==> src/rtl/mult_div_unit.sv <==
`default_nettype none
// ============================================================================
// mult_div_unit : sequential signed multiply (radix-2 Booth) / divide (restoring)
//                 with HI/LO result registers; MDU_FAST_MULT_EN -> 1-cycle multiply
// Revision      : 1.0
// ============================================================================
module mult_div_unit (
    input  logic        clk,
    input  logic        reset,
    input  logic        mult_start,
    input  logic        div_start,
    input  logic [31:0] a,
    input  logic [31:0] b,
    output logic [31:0] hi,
    output logic [31:0] lo,
    output logic        busy,
    output logic        done,
    output logic        div0
);
    localparam logic [1:0] IDLE = 2'd0;
    localparam logic [1:0] MULT = 2'd1;
    localparam logic [1:0] DIV  = 2'd2;
    localparam logic [1:0] DONE = 2'd3;

    logic [1:0]  state;
    logic [5:0]  count;
    logic [32:0] acc;     // Booth partial product / division remainder
    logic [31:0] qreg;    // multiplier / dividend-then-quotient
    logic        q_1;
    logic [31:0] mcand;   // multiplicand / divisor magnitude
    logic        neg_q;
    logic        neg_r;

    logic [31:0] mag_a;
    logic [31:0] mag_b;
    assign mag_a = a[31] ? (~a + 32'd1) : a;
    assign mag_b = b[31] ? (~b + 32'd1) : b;

    // One restoring-division step: shift in next dividend bit, subtract if it fits
    logic [32:0] div_shift;
    logic [32:0] div_sub;
    logic        div_fit;
    logic [31:0] div_rem;
    logic [31:0] div_quo;
    assign div_shift = {acc[31:0], qreg[31]};
    assign div_sub   = div_shift - {1'b0, mcand};
    assign div_fit   = (div_shift >= {1'b0, mcand});
    assign div_rem   = div_fit ? div_sub[31:0] : div_shift[31:0];
    assign div_quo   = {qreg[30:0], div_fit};

`ifdef MDU_FAST_MULT_EN
    logic [63:0] fast_prod;
    assign fast_prod = $signed({{32{mcand[31]}}, mcand}) * $signed({{32{qreg[31]}}, qreg});
`else
    logic [32:0] booth_sum;
    always_comb begin
        booth_sum = acc;
        case ({qreg[0], q_1})
            2'b01:   booth_sum = acc + {mcand[31], mcand};
            2'b10:   booth_sum = acc - {mcand[31], mcand};
            default: booth_sum = acc;
        endcase
    end
`endif

    assign busy = (state == MULT) || (state == DIV);
    assign done = (state == DONE);

    always_ff @(posedge clk or posedge reset) begin
        if (reset) begin
            state <= IDLE;
            count <= 6'd0;
            acc   <= 33'd0;
            qreg  <= 32'd0;
            q_1   <= 1'b0;
            mcand <= 32'd0;
            neg_q <= 1'b0;
            neg_r <= 1'b0;
            hi    <= 32'd0;
            lo    <= 32'd0;
            div0  <= 1'b0;
        end else begin
            case (state)
                IDLE: begin
                    if (mult_start) begin
                        state <= MULT;
                        count <= 6'd0;
                        div0  <= 1'b0;
                        acc   <= 33'd0;
                        qreg  <= b;
                        q_1   <= 1'b0;
                        mcand <= a;
                    end else if (div_start) begin
                        count <= 6'd0;
                        if (b == 32'd0) begin
                            div0  <= 1'b1;
                            state <= DONE;
                        end else begin
                            div0  <= 1'b0;
                            state <= DIV;
                            acc   <= 33'd0;
                            qreg  <= mag_a;
                            mcand <= mag_b;
                            neg_q <= a[31] ^ b[31];
                            neg_r <= a[31];
                        end
                    end
                end
                MULT: begin
`ifdef MDU_FAST_MULT_EN
                    hi    <= fast_prod[63:32];
                    lo    <= fast_prod[31:0];
                    state <= DONE;
`else
                    acc   <= {booth_sum[32], booth_sum[32:1]};
                    qreg  <= {booth_sum[0], qreg[31:1]};
                    q_1   <= qreg[0];
                    count <= count + 6'd1;
                    if (count == 6'd31) begin
                        hi    <= booth_sum[32:1];
                        lo    <= {booth_sum[0], qreg[31:1]};
                        state <= DONE;
                    end
`endif
                end
                DIV: begin
                    acc   <= {1'b0, div_rem};
                    qreg  <= div_quo;
                    count <= count + 6'd1;
                    if (count == 6'd31) begin
                        // Quotient truncates toward zero; remainder follows the dividend
                        lo    <= neg_q ? (~div_quo + 32'd1) : div_quo;
                        hi    <= neg_r ? (~div_rem + 32'd1) : div_rem;
                        state <= DONE;
                    end
                end
                DONE:    state <= IDLE;
                default: state <= IDLE;
            endcase
        end
    end
endmodule
`default_nettype wire

==> config.mk <==
export PLATFORM = ihp-sg13g2
export DESIGN_NAME = mult_div_unit
export DESIGN_NICKNAME = d
export VERILOG_FILES = /design/src/rtl/mult_div_unit.sv
export SDC_FILE = /design/constraint.sdc
export NUM_CORES = 1
export LEC_CHECK = 0
export BUFFER_PORTS_ARGS = -buffer_cell sg13g2_buf_2
export CAP_MARGIN = 5
export CORE_MARGIN = 30
export CORE_UTILIZATION = 63
export CTS_CLUSTER_DIAMETER = 200
export DETAILED_ROUTE_END_ITERATION = 10
export PLACE_DENSITY = 0.9
export SETUP_SLACK_MARGIN = 0.15
export SLEW_MARGIN = 20
export SYNTH_ARGS = -nofsm -noshare
export SYNTH_HDL_FRONTEND = slang
export SYNTH_SLANG_ARGS = --single-unit
==> constraint.sdc <==
create_clock -name clk -period 4.3 [get_ports clk]
set_input_delay 0.43 -clock clk [delete_from_list [all_inputs] [get_ports clk]]
set_output_delay 0.43 -clock clk [all_outputs]
set_load 0.03 [all_outputs]
==> results of run 1 <==
[synthesized netlist by cell type]
cell type / instances
inv_1: 101
buf_1: 235
nor2_2: 2
nor3_1: 54
a21oi_2: 5
nor2b_2: 4
nor4_1: 27
and3_1: 15
or4_1: 6
buf_8: 14
nand2_1: 352
and2_1: 38
buf_2: 56
nor4_2: 12
inv_2: 1
or2_1: 25
xnor2_1: 178
a21oi_1: 216
nor2_1: 217
a21o_1: 39
xor2_1: 80
nor3_2: 3
a22oi_1: 34
nand2b_2: 1
o21ai_1: 372
nand4_1: 25
or3_1: 20
and4_1: 9
dfrbpq_1: 173
nor2b_1: 50
nand2_2: 2
a21o_2: 1
nand3_1: 57
buf_4: 31
nand3b_1: 12
buf_16: 1
a221oi_1: 72
mux2_1: 21
nand2b_1: 43
and3_2: 1
[per-stage QoR]
step	cells	cell area (sq um)	hold WS [ps]
final	2733	33620	279.8
after global routing	2733	33620	287.4
after CTS	2729	33570	283.6
after detailed placement	2667	32000	275.4
after global placement	2667	32000	273.4
after floorplan	2605	31890	275.3
[flip-flops by register name, indices dropped and copies added (netlist names)]
name and count:
q_1 1, neg_q 1, hi 32, acc 33
state 2, neg_r 1, mcand 32, qreg 32
count 6, div0 1, lo 32
[worst min-delay path: stages (launching register included)]
cell and delay [ps]:
dfrbpq_1 170, nand2_1 30, o21ai_1 40
[path summary, 6_finish.rpt]
check | startpoint | to | cells after the start
max in group asynchronous | reset | mcand[3] | 6
min reg2reg | lo[9] | lo[9] | 2
max reg2reg | qreg[31] | lo[31] | 18
max | qreg[31] | lo[31] | 18
min | lo[9] | lo[9] | 2
min in group asynchronous | reset | hi[20] | 3
[routing by layer]
layer	wire length, microns	global-route usage [%]	vias to the layer above
Metal5	554	0.1608	-
Metal4	9233	1.344	64
Metal3	34020	18.90	1494
Metal2	36930	31.78	8872
Metal1	-	-	9109
[area by class of cell]
class | count | share of cell area (%)
clock inverters | 13 | 0.2105
inverters | 102 | 1.657
repair buffers | 403 | 9.498
flip-flops and latches | 173 | 25.21
multi-input cells | 1993 | 58.96
clock buffers | 49 | 4.474
[cells by family after synthesis]
family / synth area share, %
simple gates: 26.23
compound gates: 22.99
buf+inv: 11.28
xor+xnor: 11.74
flops: 26.57
mux: 1.195
==> out/metrics.cfg, run 1 <==
[global_route]
grt_max_degree=17
grt-ovfl-total=0
grt_usage_pct=12.68
grt_pass1_vias=18080
grt_pass1_wl_microns=123100
antenna_found_initial=0

[final_layout]
diodes=0
seq_area_sq_um=8475
multi_input_area_sq_um=19820
layout_commonest_cell=o21ai_1
drive_gt1_share_pct=8.086
fillerInstances=2515
layout_common_cells=372 x o21ai_1, 352 x nand2_1, 263 x buf_1
final_nets=2790
synthToLayoutAreaGrowth_pct=5.421
fin_util_pct=67.11

[synth]
syn_nets=2673
syn_inst=2605
yosysWarnings=1
ys_seq_area_share_pct=26.57
syn_avg_cell_area_sq_um=12.24
ys_types=40
synth_top_cell_by_area=dfrbpq_1
synth_top_area_share_pct=26.57
synth_area_sq_um=31890
ys_seq_elements=173
ys_top_cells_by_area=dfrbpq_1 27%, o21ai_1 11%, xnor2_1 8.1%

[floorplanning]
n_tap_cell=0
rows=59
die_y_microns=285
die_area_sq_um=81230
coreArea_sq_um=50100
initial_core_util_pct=63.66
top_level_ports=135
die_x_microns=285

[sta]
rsz0062_at_grt=false
setup_viol=0
clock_skew_ps=13.51
fmax_ghz=0.2574
setup_tns_ps=0
period_share_pct=90.35
tightest_slew_ps=481.5
max-slew-margin-rel_pct=80.80
drv_fanout=1
layout_min_cycle_time_ps=3885
fin_ws_ps=415.0
final-hold-violation-count=0
maxSlewViolCount=0

[setup_path]
cp-end-kind=register
slowest_stage=nand4_1
rrSetupSlack_ps=410
arrival_ps=4130
critPathKind=reg -> reg
slowest_delay_ps=340
critPathMaxFanout=8
timing.critical_path.cells=nor2b_2 > o21ai_1 > a21o_1 > a22oi_1 > a21o_1 > a21oi_2 > a221oi_1 > buf_2 > a21o_2 > a21oi_2 > nor4_2 > nand4_1 > nor4_2 > nand4_1 > nor3_1 > a21oi_1 > xnor2_1 > o21ai_1
cp-start-kind=register
critPathTopFamily=simple AND/OR/NAND/NOR gates
worst-path-buf-inv=1
required_ps=4540

[drt]
first_pass_iters=8
route.vias.total=19540
wirelength_microns=80740
drc=0
vias_per_cell=7.149
drt_iter0_drc=2004
wl_per_cell_microns=29.54
drtAntennaViolNets=0

[clock_tree]
cts_setup_buffers=0
cts_htree_levels=5
clockRootBuffer=buf_8
cts.sinks=173
cts_max_path_buffers=3
ctsHoldBuffers=0
cts-buffers-inserted=49
cts_resized=0
tritoncts=built
clock_latency_ps=380
clk_pin_slew_worst_paths_ps=30

[place]
gp_congestion=0.5569
dp_hpwl_microns=64510
portBuffers=134
pre_cts_ws_ps=360.3

[run]
maxCapViolations=0

[status]
status=finished, violations left
violations=max-fanout violations

[hold_path]
hp-class=reg -> reg

Power of run 1 is left out: the tool's default activity adds up to more than one toggle a clock period on the data nets, which glitch-free logic cannot reach.
==> run 2: changes to the inputs <==
--- a/config.mk
+++ b/config.mk
@@ -7,7 +7,6 @@
 export LEC_CHECK = 0
 export BUFFER_PORTS_ARGS = -buffer_cell sg13g2_buf_2
 export CAP_MARGIN = 5
-export CORE_MARGIN = 30
 export CORE_UTILIZATION = 63
 export CTS_CLUSTER_DIAMETER = 200
 export DETAILED_ROUTE_END_ITERATION = 10
==> constraint.sdc (replaced) <==
create_clock -name clk -period 3.6 [get_ports clk]
set_input_delay 0.36 -clock clk [delete_from_list [all_inputs] [get_ports clk]]
set_output_delay 0.36 -clock clk [all_outputs]
set_load 0.03 [all_outputs]
==> out/metrics.cfg, run 2 (synthesized netlist as in run 1, its figures left out) <==
[floorplanning]
die_y_microns=260
top_level_ports=135
die_area_sq_um=67600
n_tap_cell=0
coreArea_sq_um=50100
initial_core_util_pct=63.66
die_x_microns=260
rows=59

[sta]
rsz0062_at_grt=true
tightest_slew_ps=442.4
max-slew-margin-rel_pct=82.35
clock_skew_ps=12.83
layout_min_cycle_time_ps=3587
period_share_pct=99.64
drv_fanout=1
setup_viol=0
fmax_ghz=0.2788
setup_tns_ps=0
final-hold-violation-count=0
maxSlewViolCount=0

[clock_tree]
cts_htree_levels=5
tritoncts=built
clockRootBuffer=buf_8
cts-buffers-inserted=49
cts_max_path_buffers=3
cts.sinks=173
clock_latency_ps=380
clk_pin_slew_worst_paths_ps=30

[setup_path]
startpoint=mcand[0]
timing.critical_path.cells=buf_8 > nor4_2 > buf_4 > nand3_1 > buf_1 > o21ai_1 > xnor2_1 > buf_2 > nand3_1 > o21ai_1 > o21ai_1 > buf_2 > a221oi_1 > a221oi_1 > buf_4 > o21ai_1 > nand4_1 > buf_1 > buf_2 > a21oi_2 > a221oi_1 > xnor2_1 > a221oi_1 > inv_1
required_ps=3840
rrSetupSlack_ps=10
cp-start-kind=register
arrival_ps=3830
critPathKind=reg -> reg
cp-end-kind=register
rr_startpoint=mcand[0]
slowest_delay_ps=260
slowest_stage=nor4_2
critPathMaxFanout=7

[final_layout]
largest_reg_flops=33
layout_common_cells=372 x o21ai_1, 349 x nand2_1, 346 x buf_1
fin_util_pct=69.65
layout_commonest_cell=o21ai_1
diodes=0
drive_gt1_share_pct=10.29
synthToLayoutAreaGrowth_pct=9.415
final_nets=2913
regMostFlops=acc

[status]
violations=max-fanout violations
status=finished, violations left

[drt]
drtAntennaViolNets=0
wl_per_cell_microns=29.02
wirelength_microns=82870
route.vias.total=20400
vias_per_cell=7.144
drt_iter0_drc=2140
first_pass_iters=5
drc=0

[global_route]
grt_pass1_vias=18360
grt_max_degree=17
grt_pass1_wl_microns=124200
grt_usage_pct=15.20
antenna_found_initial=0
grt-ovfl-total=0

[hold_path]
worstHoldStart=a[30]
hp-class=in -> reg

[place]
dp_hpwl_microns=63710
gp_congestion=0.5924
portBuffers=134

[run]
maxCapViolations=0

==> run 2: cell type report <==
class	count	area, sq um
timing repair buffer	526	4295
clock buffer	49	1504
inverter	102	562.5
clock inverter	13	70.76
sequential	173	8484
multi-input combinational	1993	19980
fill	2263	15200
==> run 2: metal layers <==
layer / vias to the layer above / GRT usage (%) / routed length, microns
Metal1: 9386 / - / -
Metal2: 9231 / 38.06 / 36620
Metal3: 1747 / 22.67 / 34640
Metal4: 39 / 1.895 / 11330
Metal5: - / 0 / 279
==> run 2: path summary, 6_finish.rpt <==
| check | end | cells past startpoint |
|---|---|---|
| worst max register to register | acc[30] | 24 |
| worst min-delay path | mcand[30] | 3 |
| min in group asynchronous | hi[25] | 2 |
| worst min register to register | hi[13] | 2 |
| max in group asynchronous | hi[7] | 6 |
| worst max-delay path | acc[30] | 24 |
==> run 2: critical path: cells and delay by family, from the launching register on <==
kind	cells	cell delay [ps]
compound gates	9	1240
xor+xnor	2	270
buf+inv	9	1020
flops	1	190
simple gates	4	730
==> run 2: timing repair <==
action,in CTS,in global routing
pin swaps,2,49
setup buffers,2,56
setup endpoints to repair,5,45
gates resized for setup,1,46
hold buffers,0,0
==> run 2: through the flow <==
stage                     worst slack, ps  cells  cell area [sq um]  hold slack (ps)
after floorplan                     334.5   2605              31900            275.3
after global placement              146.6   2736              32620            272.8
after detailed placement            1.515   2736              32620            274.7
after CTS                           144.2   2800              34230            210.0
after global routing               -180.7   2856              34900            209.2
final                               12.84   2856              34900            226.4
Power of run 2 is left out for the same reason.
